File: src/rtl/sram_capture_reader.sv
// rtl/sram_capture_reader.sv - read-back of the circular capture SRAM to the MCU byte port
//
// Walks LENGTH words starting at START_ADDR (wrapping silently at 2**ADDR_W).
// Each word is fetched RD_LAT+1 cycles after its address is driven. It is then
// handed to the MCU as the channel A byte followed by the channel B byte, one
// byte per MCU_RD strobe.
//
// Optional build macro: MINMAX_ORDER_EN
//   When defined and MINMAX_MODE was high at START, both words of each
//   min/max pair are fetched before the first byte goes out. The bytes of each
//   channel are swapped if needed so that the smaller byte is emitted first. A
//   trailing odd word is emitted unchanged. Without the macro, words always go
//   out in SRAM order.
//
// Ports
//   CLK                  system clock, rising edge
//   RESET                synchronous active-high reset
//   START                pulse: begin a read-back (only taken in IDLE)
//   ABORT                pulse: end the read-back early (ignored in IDLE)
//   START_ADDR           first word address, latched on accepted START
//   LENGTH               word count, 0 means 2**ADDR_W, latched on accepted START
//   MINMAX_MODE          buffer holds min/max pairs, latched on accepted START
//   SRAM_ADDR            SRAM word address
//   SRAM_OE_N            SRAM output enable, active low
//   SRAM_DATA_A          SRAM low byte (channel A)
//   SRAM_DATA_B          SRAM high byte (channel B)
//   MCU_RD               MCU consumed the current MCU_DATA
//   MCU_DATA             byte presented to the MCU
//   DATA_VALID           MCU_DATA holds an unconsumed byte
//   BUSY                 not in IDLE
//   DONE                 one-cycle pulse at the end of a read-back or on ABORT

module sram_capture_reader #(
    parameter int ADDR_W = 19,
    parameter int RD_LAT = 2
) (
    input  logic              CLK,
    input  logic              RESET,
    input  logic              START,
    input  logic              ABORT,
    input  logic [ADDR_W-1:0] START_ADDR,
    input  logic [ADDR_W-1:0] LENGTH,
    input  logic              MINMAX_MODE,
    output logic [ADDR_W-1:0] SRAM_ADDR,
    output logic              SRAM_OE_N,
    input  logic [7:0]        SRAM_DATA_A,
    input  logic [7:0]        SRAM_DATA_B,
    input  logic              MCU_RD,
    output logic [7:0]        MCU_DATA,
    output logic              DATA_VALID,
    output logic              BUSY,
    output logic              DONE
);

    // One extra bit so that LENGTH=0 can stand for a full buffer.
    localparam int CNT_W = ADDR_W + 1;
    localparam logic [2:0] LAT = 3'(RD_LAT);

    typedef enum logic [2:0] {
        S_IDLE,
        S_FETCH,
        S_BYTE_A,
        S_BYTE_B,
        S_FIN
    } state_t;

    state_t            state;
    state_t            state_nx;

    logic [ADDR_W-1:0] addr_q;
    logic [CNT_W-1:0]  word_cnt;
    logic [2:0]        wait_cnt;
    logic [7:0]        word_a;
    logic [7:0]        word_b;
    logic              oe_n_q;
    logic              valid_q;
    logic              busy_q;
    logic              done_q;

    logic              fetch_done;
    logic              abort_acc;
    logic              rd_b;
    logic              last_word;
    logic              pair_first;
    logic              pending_word;

`ifdef MINMAX_ORDER_EN
    logic              mode_q;
    logic              fetch_second;
    logic              pending_q;
    logic [7:0]        pair_a;
    logic [7:0]        pair_b;

    // First word of a pair with a partner still left in the transfer: keep it
    // and fetch the next address before anything is shown to the MCU.
    assign pair_first   = (state == S_FETCH) && fetch_done && mode_q && !fetch_second
                          && (word_cnt > CNT_W'(1));
    assign pending_word = pending_q;
`else
    logic              unused_mode;

    assign unused_mode  = MINMAX_MODE;
    assign pair_first   = 1'b0;
    assign pending_word = 1'b0;
`endif

    // The address has been held long enough; the data bus is sampled this edge.
    assign fetch_done = (wait_cnt == LAT);
    // FIN already ends the transfer; sending it back to FIN would stretch DONE.
    assign abort_acc  = ABORT && (state != S_IDLE) && (state != S_FIN);
    assign rd_b       = (state == S_BYTE_B) && MCU_RD && !ABORT;
    assign last_word  = (word_cnt == CNT_W'(1));

    always_ff @(posedge CLK) begin
        if (RESET) begin
            state <= S_IDLE;
        end else begin
            state <= state_nx;
        end
    end

    always_comb begin
        state_nx = state;
        case (state)
            S_IDLE: begin
                if (START) begin
                    state_nx = S_FETCH;
                end
            end
            S_FETCH: begin
                if (fetch_done && !pair_first) begin
                    state_nx = S_BYTE_A;
                end
            end
            S_BYTE_A: begin
                if (MCU_RD) begin
                    state_nx = S_BYTE_B;
                end
            end
            S_BYTE_B: begin
                if (MCU_RD) begin
                    if (pending_word) begin
                        state_nx = S_BYTE_A;
                    end else if (last_word) begin
                        state_nx = S_FIN;
                    end else begin
                        state_nx = S_FETCH;
                    end
                end
            end
            S_FIN: begin
                state_nx = S_IDLE;
            end
            default: begin
                state_nx = S_IDLE;
            end
        endcase
        if (abort_acc) begin
            state_nx = S_FIN;
        end
    end

    always_ff @(posedge CLK) begin
        if (RESET) begin
            addr_q       <= '0;
            word_cnt     <= '0;
            wait_cnt     <= '0;
            word_a       <= '0;
            word_b       <= '0;
            oe_n_q       <= 1'b1;
            valid_q      <= 1'b0;
            busy_q       <= 1'b0;
            done_q       <= 1'b0;
`ifdef MINMAX_ORDER_EN
            mode_q       <= 1'b0;
            fetch_second <= 1'b0;
            pending_q    <= 1'b0;
            pair_a       <= '0;
            pair_b       <= '0;
`endif
        end else begin
            // Status outputs are registered from the next state so that
            // they line up with the state they describe.
            oe_n_q  <= !((state_nx == S_FETCH) || (state_nx == S_BYTE_A) ||
                         (state_nx == S_BYTE_B));
            valid_q <= (state_nx == S_BYTE_A) || (state_nx == S_BYTE_B);
            busy_q  <= (state_nx != S_IDLE);
            done_q  <= (state_nx == S_FIN);

            case (state)
                S_IDLE: begin
                    if (START) begin
                        addr_q   <= START_ADDR;
                        word_cnt <= (LENGTH == '0) ? (CNT_W'(1) << ADDR_W)
                                                   : {1'b0, LENGTH};
                        wait_cnt <= '0;
`ifdef MINMAX_ORDER_EN
                        mode_q       <= MINMAX_MODE;
                        fetch_second <= 1'b0;
                        pending_q    <= 1'b0;
`endif
                    end
                end
                S_FETCH: begin
                    if (!fetch_done) begin
                        wait_cnt <= wait_cnt + 3'd1;
                    end else begin
                        wait_cnt <= '0;
`ifdef MINMAX_ORDER_EN
                        if (fetch_second) begin
                            // Per-channel ordering: the current word takes the minimum,
                            // and the buffered partner takes the maximum.
                            word_a       <= (word_a > SRAM_DATA_A) ? SRAM_DATA_A : word_a;
                            pair_a       <= (word_a > SRAM_DATA_A) ? word_a : SRAM_DATA_A;
                            word_b       <= (word_b > SRAM_DATA_B) ? SRAM_DATA_B : word_b;
                            pair_b       <= (word_b > SRAM_DATA_B) ? word_b : SRAM_DATA_B;
                            pending_q    <= 1'b1;
                            fetch_second <= 1'b0;
                        end else begin
                            word_a <= SRAM_DATA_A;
                            word_b <= SRAM_DATA_B;
                            if (pair_first) begin
                                fetch_second <= 1'b1;
                                addr_q       <= addr_q + ADDR_W'(1);
                            end
                        end
`else
                        word_a <= SRAM_DATA_A;
                        word_b <= SRAM_DATA_B;
`endif
                    end
                end
                S_BYTE_B: begin
                    if (rd_b) begin
                        word_cnt <= word_cnt - CNT_W'(1);
`ifdef MINMAX_ORDER_EN
                        if (pending_q) begin
                            // The address already points at this buffered word.
                            word_a    <= pair_a;
                            word_b    <= pair_b;
                            pending_q <= 1'b0;
                        end else begin
                            addr_q <= addr_q + ADDR_W'(1);
                        end
`else
                        addr_q <= addr_q + ADDR_W'(1);
`endif
                    end
                end
                default: begin
                end
            endcase
        end
    end

    assign SRAM_ADDR  = addr_q;
    assign SRAM_OE_N  = oe_n_q;
    assign DATA_VALID = valid_q;
    assign BUSY       = busy_q;
    assign DONE       = done_q;
    assign MCU_DATA   = (state == S_BYTE_A) ? word_a :
                        (state == S_BYTE_B) ? word_b : 8'h00;

endmodule
File: config.mk
export PLATFORM = ihp-sg13g2
export DESIGN_NAME = sram_capture_reader
export DESIGN_NICKNAME = d
export VERILOG_FILES = /design/src/rtl/sram_capture_reader.sv
export SDC_FILE = /design/constraint.sdc
export NUM_CORES = 1
export LEC_CHECK = 0
export ABC_CLOCK_PERIOD_IN_PS = 1600
export BUFFER_PORTS_ARGS = -buffer_cell sg13g2_buf_4
export CAP_MARGIN = 20
export CORE_UTILIZATION = 55
export DETAILED_ROUTE_END_ITERATION = 8
export GPL_TIMING_DRIVEN = 0
export MAX_ROUTING_LAYER = Metal4
export PLACE_DENSITY = 0.81
export SYNTH_ARGS = -nofsm -noshare
export SYNTH_HDL_FRONTEND = slang
export SYNTH_SLANG_ARGS = --single-unit
File: constraint.sdc
create_clock -name CLK -period 1.6 [get_ports CLK]
set_clock_uncertainty 0.1 [all_clocks]
set_input_delay 0.24 -clock CLK [delete_from_list [all_inputs] [get_ports CLK]]
set_output_delay 0.24 -clock CLK [all_outputs]
set_load 0.05 [all_outputs]
==> results of run 1 <==
## kinds of logic (layout without fill, tap and decap cells)
kind of cell,Yosys count,count (layout),share of synthesized area (%)
compound gates,164,164,21.6
buf+inv,56,226,6.23
flops,63,63,42.9
mux,5,5,1.26
other cells,1,63,0.101
simple gates,229,229,27.9
## metrics by stage
stage               TNS [ns]  hold slack [ns]  util (%)  std cells
floorplan                  0            0.170         -        580
global placement           0            0.186      71.7        669
detailed placement    -11.71            0.187      73.5        701
CTS                 -0.00185          0.00459      80.3        732
global route          -0.241          0.00140      83.9        750
finish                     0           0.0244      83.9        750
## per-layer routing
metal | up-vias | wire length, µm | GRT usage [%]
Metal5 | - | 0 | -
Metal1 | 2269 | - | -
Metal4 | 0 | 1830 | 0.309
Metal2 | 2169 | 10100 | 31.2
Metal3 | 329 | 8580 | 18.1
## report_power, final
part / switching [mW] / total (mW) / internal (mW)
sequential: 0.0601 / 2.30 / 2.24
clock: 0.460 / 1.21 / 0.754
combinational: 0.379 / 0.688 / 0.309
## cells in the mapped netlist
cell type | n | area share (%)
nor2b_1 | 8 | 1.0
or2_1 | 1 | 0.13
and4_1 | 1 | 0.20
inv_1 | 16 | 1.2
buf_4 | 6 | 1.2
buf_2 | 15 | 1.9
tiehi | 1 | 0.10
nand2_1 | 72 | 7.3
and2_1 | 17 | 2.1
nor2_1 | 44 | 4.4
mux2_1 | 5 | 1.3
a22oi_1 | 15 | 2.3
nor2_2 | 2 | 0.30
a21oi_1 | 77 | 9.7
or4_1 | 2 | 0.40
a221oi_1 | 2 | 0.40
and3_1 | 4 | 0.71
nor4_2 | 3 | 0.91
nand4_1 | 5 | 0.76
o21ai_1 | 62 | 7.8
or3_1 | 2 | 0.35
nand3b_1 | 5 | 0.88
a21o_1 | 8 | 1.4
nand2_2 | 1 | 0.15
nor3_2 | 1 | 0.23
buf_1 | 19 | 1.9
nor4_1 | 14 | 2.1
nand3_1 | 15 | 1.9
nor3_1 | 18 | 2.3
dfrbpq_1 | 63 | 43
nand2b_1 | 14 | 1.8
## final cells by class
type,instances,area share (%)
multi-input combinational,398,36.2
timing repair buffer,154,21.2
tie,63,4.37
clock inverter,1,0.0520
buffer,38,4.04
sequential,63,29.5
inverter,16,0.832
clock buffer,17,3.75
## registers in the layout, indices dropped and copies added, names as in the netlist
signal / flops
SRAM_OE_N: 1
DATA_VALID: 1
BUSY: 1
word_cnt: 20
state: 2
wait_cnt: 3
word_b: 8
SRAM_ADDR: 19
word_a: 8
## worst min-delay path: cells and delay by family
kind,cells,cell delay [ns]
compound gates,2,0.12
buf+inv,1,0.06
## what timing repair did
action                                  in CTS  in global routing
pin swaps                                    2                 12
hold buffers                                15                  2
endpoints found under the setup margin      55                 52
cloned                                       0                  0
setup buffers                                0                 16
hold endpoints to repair                    15                  2
gates resized for setup                     46                 52
## worst max path at each step
stage | startpoint | end | slack [ns] | cells after the start
floorplan | SRAM_ADDR[1]$_SDFFE_PP0P_ | SRAM_ADDR[16]$_SDFFE_PP0P_ | 0.09 | 6
global placement | DATA_VALID$_SDFF_PP0_ | state[2]$_SDFF_PP0_ | 0.05 | 6
detailed placement | state[2]$_SDFF_PP0_ | SRAM_ADDR[8]$_SDFFE_PP0P_ | -0.43 | 13
CTS | state[0]$_SDFF_PP0_ | MCU_DATA[6] | -0.002 | 7
global route | state[0]$_SDFF_PP0_ | word_a[1]$_SDFFE_PP0P_ | -0.03 | 10
finish | word_cnt[12]$_SDFFE_PP0P_ | state[2]$_SDFF_PP0_ | 0.03 | 5
==> results.json, run 1 <==
{
  "cts.clk_slew.worst_paths_ns": 0.03,
  "via_count": 4767,
  "avgRoutedWirePerCell_um": 27.3,
  "mostFrequentLayoutCells": "buf_4 (98), nand2_1 (68), a21oi_1 (66)",
  "maxCapViolations": 0,
  "cts_buffers": 17,
  "critPathBufInv": 0,
  "dp_worst_setup_slack_ns": -0.431,
  "slew_violations": 0,
  "grt_pass1_wl_mm": 30.0,
  "fin_crit_sh_pct": 97.9,
  "grt_pass1_vias": 4360,
  "holdPathEnd": "word_cnt[6]$_SDFFE_PP0P_",
  "place_congestion": 0.626,
  "initial_utilization_pct": 57.7,
  "cts_tree": "built",
  "rr_worst_depth": 5,
  "ys_types": 31,
  "drive_gt1_share_pct": 25.1,
  "portBuffers": 89,
  "synth_area_um2": 7200,
  "cp-end-kind": "flop",
  "clk_latency_ns": 0.33,
  "max_freq_ghz": 0.638,
  "core-area_um2": 12500,
  "seq_area_um2": 3090,
  "final_common_cell": "buf_4",
  "first_pass_iters": 5,
  "fillers": 466,
  "ant_nets": 0,
  "violations": "fanout limit",
  "synth_cells": 518,
  "total_power_mw": 4.20,
  "crit_chain": "nor4_1, nand3_1, nor3_2, nand3b_1, a21oi_1",
  "hold_viol_final": 0,
  "critical_path_class": "reg -> reg",
  "diodes": 0,
  "startpoint_type": "flop",
  "crit_fanout": 6,
  "overflow": 0,
  "taps": 0,
  "antenna_found_initial": 0,
  "rrSetupSlack_ns": 0.03,
  "placed_area_um2": 9170,
  "synth_area_per_cell_um2": 13.9,
  "status": "finished with violations",
  "tightest_slew_ns": 0.342,
  "clockBufferDepth": 2,
  "setup_viol": 0,
  "hold_start": "LENGTH[6]",
  "fin_nets": 811,
  "grt_usage_pct": 16.7,
  "arrival_ns": 1.67,
  "powerDensity_nw_per_um2": 402,
  "synth.ff_latch_count": 63,
  "fanout_violations": 1,
  "final_area_um2": 10500,
  "seq_area_frac_synth_pct": 42.9,
  "syn_to_final_growth_pct": 45.4,
  "clkSinkCount": 63,
  "dp_hpwl_mm": 15.0,
  "leakagePower_nw": 217,
  "rows": 29,
  "fin_crit_ns": 1.57,
  "drc": 0,
  "cts-root-buf": "buf_4",
  "yosys_warnings": 1,
  "dieArea_um2": 22300,
  "die_w_um": 149,
  "die_y_um": 149,
  "r2r-end": "state[2]$_SDFF_PP0_",
  "htreeDepth": 4,
  "ios": 91,
  "finalWorstSetupSlack_ns": 0.0331,
  "finalWirelength_mm": 20.5,
  "hold_class": "in -> reg",
  "slew-limit-headroom_pct": 86.4,
  "rsz0062_at_grt": "true",
  "multiInputGateArea_um2": 3780,
  "grt_max_degree": 17,
  "via_per_inst": 6.36,
  "cpPeakStageDelay_ns": 0.33,
  "required_ns": 1.70,
  "hold_depth": 3,
  "first_iter_violations": 480,
  "rr_startpoint": "word_cnt[12]$_SDFFE_PP0P_",
  "vdd_drop_max_mv": 7.55,
  "slowest_stage": "nor4_1",
  "cp_top_family": "simple AND/OR/NAND/NOR gates"
}
Power figures use the tool's default switching activity.
==> run 2: changes to the inputs <==
--- a/config.mk
+++ b/config.mk
@@ -6,4 +6,5 @@
 export NUM_CORES = 1
 export LEC_CHECK = 0
+export ABC_AREA = 1
 export ABC_CLOCK_PERIOD_IN_PS = 1600
 export BUFFER_PORTS_ARGS = -buffer_cell sg13g2_buf_4
@@ -13,5 +14,5 @@
 export GPL_TIMING_DRIVEN = 0
 export MAX_ROUTING_LAYER = Metal4
-export PLACE_DENSITY = 0.81
+export PLACE_DENSITY = 0.82
 export SYNTH_ARGS = -nofsm -noshare
 export SYNTH_HDL_FRONTEND = slang
==> constraint.sdc (replaced) <==
create_clock -name CLK -period 1.6 [get_ports CLK]
set_clock_uncertainty 0.1 [all_clocks]
set_input_delay 0.32 -clock CLK [delete_from_list [all_inputs] [get_ports CLK]]
set_output_delay 0.32 -clock CLK [all_outputs]
set_load 0.05 [all_outputs]
==> results.json, run 2 <==
{
  "crit_top_cell": "nor3_2",
  "htreeDepth": 4,
  "fin_crit_ns": 2.04,
  "wl_metal3_mm": 9.22,
  "place_congestion": 0.648,
  "finalWirelength_mm": 24.4,
  "clockBufferDepth": 2,
  "initial_utilization_pct": 57.6,
  "cpPeakStageDelay_ns": 0.23,
  "finalCoreUtilization_pct": 89.2,
  "antenna_found_initial": 0,
  "avgRoutedWirePerCell_um": 32.1,
  "startpoint_type": "flop",
  "drc": 0,
  "seq_area_frac_synth_pct": 46.3,
  "rsz0062_at_grt": "true",
  "vdd_drop_max_mv": 6.56,
  "slowest_stage": "dfrbpq_2",
  "finalWorstSetupSlack_ns": -0.444,
  "synth_cells": 476,
  "cts_tree": "built",
  "yosys_warnings": 1,
  "synth_common_cells": "a21oi_1 (69), nand2_1 (69), inv_1 (67), o21ai_1 (67), dfrbpq_1 (63)",
  "largest_reg_flops": 20,
  "dp_hpwl_mm": 13.6,
  "fin_nets": 809,
  "hold_slack_ns": 0.0800,
  "cts_hold_buf": 0,
  "cp_top_family": "simple AND/OR/NAND/NOR gates",
  "grt_pass1_vias": 4282,
  "critPathBufInv": 3,
  "violations": "fanout limit, setup timing",
  "via_per_inst": 6.63,
  "slew_violations": 0,
  "powerDensity_nw_per_um2": 441,
  "die_y_um": 145,
  "via_count": 5050,
  "die_w_um": 145,
  "cts-root-buf": "buf_4",
  "crit_fanout": 3,
  "rows": 28,
  "largest_register": "word_cnt",
  "grt_usage_pct": 17.7,
  "required_ns": 1.70,
  "grt_max_degree": 17,
  "netlist.area_leader.share_pct": 46.3,
  "dieArea_um2": 21100,
  "setup_viol": 26,
  "portBuffers": 89,
  "tightest_slew_ns": 0.342,
  "placed_area_um2": 8610,
  "drive_gt1_share_pct": 27.4,
  "final_area_um2": 10300,
  "taps": 0,
  "dp.cells": 651,
  "clk_latency_ns": 0.34,
  "cp-end-kind": "flop",
  "synth_area_um2": 6670,
  "leakagePower_nw": 190,
  "wirelength_metal2_mm": 11.0,
  "yosysTopAreaCell": "dfrbpq_1",
  "core-area_um2": 11600,
  "crit_chain": "inv_8, nor3_2, buf_1, nand4_1, nor3_2, nand3_1, nor3_2, nand3_1, buf_2, o21ai_1, nor2b_2, o21ai_1, a21oi_1",
  "synth.ff_latch_count": 63,
  "fillers": 319,
  "first_iter_violations": 820,
  "mostFrequentLayoutCells": "buf_1 (102), buf_4 (95), o21ai_1 (67)",
  "max_freq_ghz": 0.489,
  "fanout_violations": 1,
  "diodes": 0,
  "synth_area_leaders": "dfrbpq_1 (46%), a21oi_1 (9.4%), o21ai_1 (9.1%)",
  "cts_buffers": 17,
  "ant_nets": 0,
  "stdcell_count": 762,
  "hold_viol_final": 0,
  "overflow": 0,
  "grt_pass1_wl_mm": 29.8,
  "ys_types": 28,
  "first_pass_iters": 5,
  "cts.clk_slew.worst_paths_ns": 0.04,
  "ios": 91,
  "synth_area_per_cell_um2": 14.0,
  "critical_path_class": "reg -> reg",
  "wl_metal4_mm": 4.21,
  "hold_class": "in -> reg",
  "syn_to_final_growth_pct": 55.0,
  "slew-limit-headroom_pct": 86.4,
  "clkSinkCount": 63,
  "maxCapViolations": 0,
  "final_common_cell": "buf_1",
  "fin_crit_sh_pct": 128,
  "synth_flop_cell": "dfrbpq_1",
  "status": "finished with violations",
  "arrival_ns": 2.15
}
## run 2: cell families after synthesis
logic type	share of synthesized area (%)
AOI/OAI and AO/OA	23.0
other	0.109
xor gates and xnor gates	1.31
buffers and inverters	9.96
and+or+nand+nor	19.4
DFF	46.3
## run 2: repair_timing
item,CTS,global route
endpoints found under the setup margin,43,56
pin swaps,17,42
setup buffers,52,50
gates resized for setup,49,71
cloned,0,0
## run 2: area by class of cell
class                           count  area (µm²)  area share [%]
Timing Repair Buffer              194        2380            23.0
Buffer                             22         390            3.77
Tie cell                           63         457            4.42
Clock inverter                      1        5.44          0.0527
Inverter                           69         408            3.95
Sequential cell                    63        3100            30.0
Multi-Input combinational cell    319        3100            30.0
Clock buffer                       31         494            4.78
## run 2: per-stage QoR
stage                     power, mW  setup TNS (ns)  worst slack (ns)
after CTS                      4.28           -2.58            -0.250
after detailed placement       2.90           -9.13            -0.534
after global routing           4.67           -7.28            -0.583
after floorplan                2.66           -1.17            -0.306
after global placement         2.87           -4.11            -0.413
final                          4.55           -3.96            -0.444
## run 2: worst reg2reg max path: cells and delay by family, from the launching register on
kind,cells,stage delay [ns]
compound gates,3,0.27
flops,1,0.23
buf+inv,3,0.26
simple gates,7,1.03
## run 2: worst paths after layout
kind	start	end	slack (ns)	depth (start not counted)
hold reg to reg	word_a[5]$_SDFFE_PP0P_	word_a[5]$_SDFFE_PP0P_	0.19	2
hold / removal	START_ADDR[1]	SRAM_ADDR[1]$_SDFFE_PP0P_	0.08	3
setup / recovery	SRAM_ADDR[2]$_SDFFE_PP0P_	SRAM_ADDR[16]$_SDFFE_PP0P_	-0.44	13
setup reg to reg	SRAM_ADDR[2]$_SDFFE_PP0P_	SRAM_ADDR[16]$_SDFFE_PP0P_	-0.44	13
## run 2: power by group
group	internal (mW)	switching [mW]
clock network	0.854	0.535
registers	2.26	0.0680
logic	0.373	0.461
## run 2: layer usage
layer   track usage, %  part of all wire (%)  up-vias
Metal5               -                     0        -
Metal4            1.93                    17        0
Metal3            17.8                    38      580
Metal2            33.4                    45     2323
Metal1               -                     -     2147
==> run 3: changes to the inputs <==
Settings changed: CORE_UTILIZATION 55 to 45, PLACE_DENSITY 0.82 to 0.69, SKIP_LAST_GASP from default to 1.
==> results.json, run 3 (synthesis results as in run 2) <==
{
  "status": "finished with violations",
  "violations": "fanout limit, setup timing",
  "required_ns": 1.70,
  "r2r-end": "SRAM_ADDR[18]$_SDFFE_PP0P_",
  "cp-end-kind": "flop",
  "max_freq_ghz": 0.562,
  "largest_register": "word_cnt",
  "htreeDepth": 4,
  "cts_hold_buf": 0,
  "place_congestion": 0.637,
  "taps": 0,
  "crit_fanout": 4,
  "setup_viol": 10,
  "syn_to_final_growth_pct": 47.1,
  "powerDensity_nw_per_um2": 440,
  "power_frac_comb_pct": 14.9,
  "clockBufferDepth": 2,
  "cp_top_family": "simple AND/OR/NAND/NOR gates",
  "startpoint_type": "flop",
  "die_w_um": 157,
  "hold_depth": 3,
  "vdd_drop_max_mv": 13.0,
  "clock_power_share_pct": 31.3,
  "finalWorstSetupSlack_ns": -0.181,
  "rsz0062_at_grt": "true",
  "grt_pass1_wl_mm": 27.4,
  "avgRoutedWirePerCell_um": 24.5,
  "cts-root-buf": "buf_4",
  "grt_usage_pct": 13.9,
  "first_iter_violations": 301,
  "final_area_um2": 9810,
  "finalCoreUtilization_pct": 68.9,
  "fin_crit_ns": 1.78,
  "crit_chain": "inv_8, nor3_2, nand4_1, nor3_2, nand3_1, nor3_2, nand3_1, nor3_2, nand2_1, nand2_1, nand3_1, nand2_1, a21oi_2",
  "clk_latency_ns": 0.33,
  "ios": 91,
  "first_pass_iters": 5,
  "slew-limit-headroom_pct": 89.2,
  "dp_hpwl_mm": 13.4,
  "p_int_mw": 3.39,
  "final_common_cell": "buf_4",
  "hold_viol_final": 0,
  "core-area_um2": 14200,
  "fin_crit_sh_pct": 111,
  "ant_nets": 0,
  "initial_utilization_pct": 46.9,
  "finalWirelength_mm": 18.0,
  "drc": 0,
  "critPathBufInv": 1,
  "total_power_mw": 4.32,
  "fanout_violations": 1,
  "cts_buffers": 17,
  "via_count": 4216,
  "rrSetupSlack_ns": -0.18,
  "hold_start": "START_ADDR[4]",
  "leakagePower_nw": 343,
  "p_switching_uw": 927,
  "p_sw_share_pct": 21.5,
  "grt_pass1_vias": 4039,
  "dieArea_um2": 24600,
  "arrival_ns": 1.88,
  "holdPathEnd": "SRAM_ADDR[4]$_SDFFE_PP0P_",
  "rr_startpoint": "SRAM_ADDR[2]$_SDFFE_PP0P_",
  "hold_class": "in -> reg",
  "hold_slack_ns": 0.0843,
  "portBuffers": 89,
  "overflow": 0,
  "maxCapViolations": 0,
  "drive_gt1_share_pct": 24.7,
  "clkSinkCount": 63,
  "antenna_found_initial": 0,
  "mostFrequentLayoutCells": "buf_4 (96), buf_1 (90), o21ai_1 (67)",
  "slew_violations": 0,
  "crit_top_cell": "nor3_2",
  "die_y_um": 157,
  "cp.depth": 13,
  "cts.clk_slew.worst_paths_ns": 0.04,
  "fin_nets": 783,
  "cpPeakStageDelay_ns": 0.22,
  "rr_worst_depth": 13,
  "slowest_stage": "dfrbpq_2",
  "cts_tree": "built",
  "diodes": 0,
  "critical_path_class": "reg -> reg",
  "via_per_inst": 5.73,
  "rows": 31,
  "placed_area_um2": 8610,
  "grt_max_degree": 17,
  "seqPwrFrac_pct": 53.8,
  "tightest_slew_ns": 0.271,
  "largest_reg_flops": 20,
  "setup_tns_ns": -0.800
}
run 3: worst max-delay path by stage:
| stage | start | endpoint | slack, ns |
|---|---|---|---|
| floorplan | SRAM_ADDR[1]$_SDFFE_PP0P_ | SRAM_ADDR[18]$_SDFFE_PP0P_ | -0.31 |
| global placement | SRAM_ADDR[1]$_SDFFE_PP0P_ | SRAM_ADDR[18]$_SDFFE_PP0P_ | -0.42 |
| detailed placement | SRAM_ADDR[1]$_SDFFE_PP0P_ | SRAM_ADDR[18]$_SDFFE_PP0P_ | -0.55 |
| CTS | SRAM_ADDR[0]$_SDFFE_PP0P_ | SRAM_ADDR[18]$_SDFFE_PP0P_ | -0.26 |
| global route | SRAM_ADDR[2]$_SDFFE_PP0P_ | SRAM_ADDR[18]$_SDFFE_PP0P_ | -0.36 |
| finish | SRAM_ADDR[2]$_SDFFE_PP0P_ | SRAM_ADDR[18]$_SDFFE_PP0P_ | -0.18 |
run 3: routing by layer:
layer   GRT usage [%]  wire length, µm  vias to the layer above
Metal1              -                -                     2086
Metal2           25.8             9290                     1952
Metal3           15.0             7660                      178
Metal4          0.464             1080                        0
Metal5              -                0                        -
run 3: worst register-to-register path, stage delays in order (launching register included):
cell and delay (ns):
dfrbpq_2 0.22, inv_8 0.03, nor3_2 0.12, nand4_1 0.17, nor3_2 0.12, nand3_1 0.15
nor3_2 0.11, nand3_1 0.13, nor3_2 0.16, nand2_1 0.10, nand2_1 0.05, nand3_1 0.08
nand2_1 0.06, a21oi_2 0.05
run 3: per-stage QoR:
step / cells / setup slack, ns
6_report: 736 / -0.181
5_1_grt: 736 / -0.358
4_1_cts: 722 / -0.259
3_5_place_dp: 651 / -0.550
3_3_place_gp: 627 / -0.419
2_1_floorplan: 538 / -0.306
run 3: cell type report:
type | count | area, µm²
tie | 63 | 457
clock inverter | 1 | 5.44
sequential | 63 | 3100
inverter | 69 | 405
fill | 718 | 4420
timing repair buffer | 167 | 2000
clock buffer | 31 | 494
buffer | 23 | 303
multi-input combinational | 319 | 3050
run 3: repair_timing:
item / in CTS / in global routing
resized for setup: 39 / 30
endpoints found under the setup margin: 36 / 40
pin swaps: 16 / 23
setup buffers: 39 / 24
run 3: power groups by stage:
stage	clock network, mW	logic [mW]	registers, mW
after floorplan	0	0.260	2.40
after global placement	0	0.544	2.34
after detailed placement	0	0.566	2.34
after CTS	1.37	0.596	2.32
after global routing	1.45	0.696	2.33
final	1.35	0.645	2.32
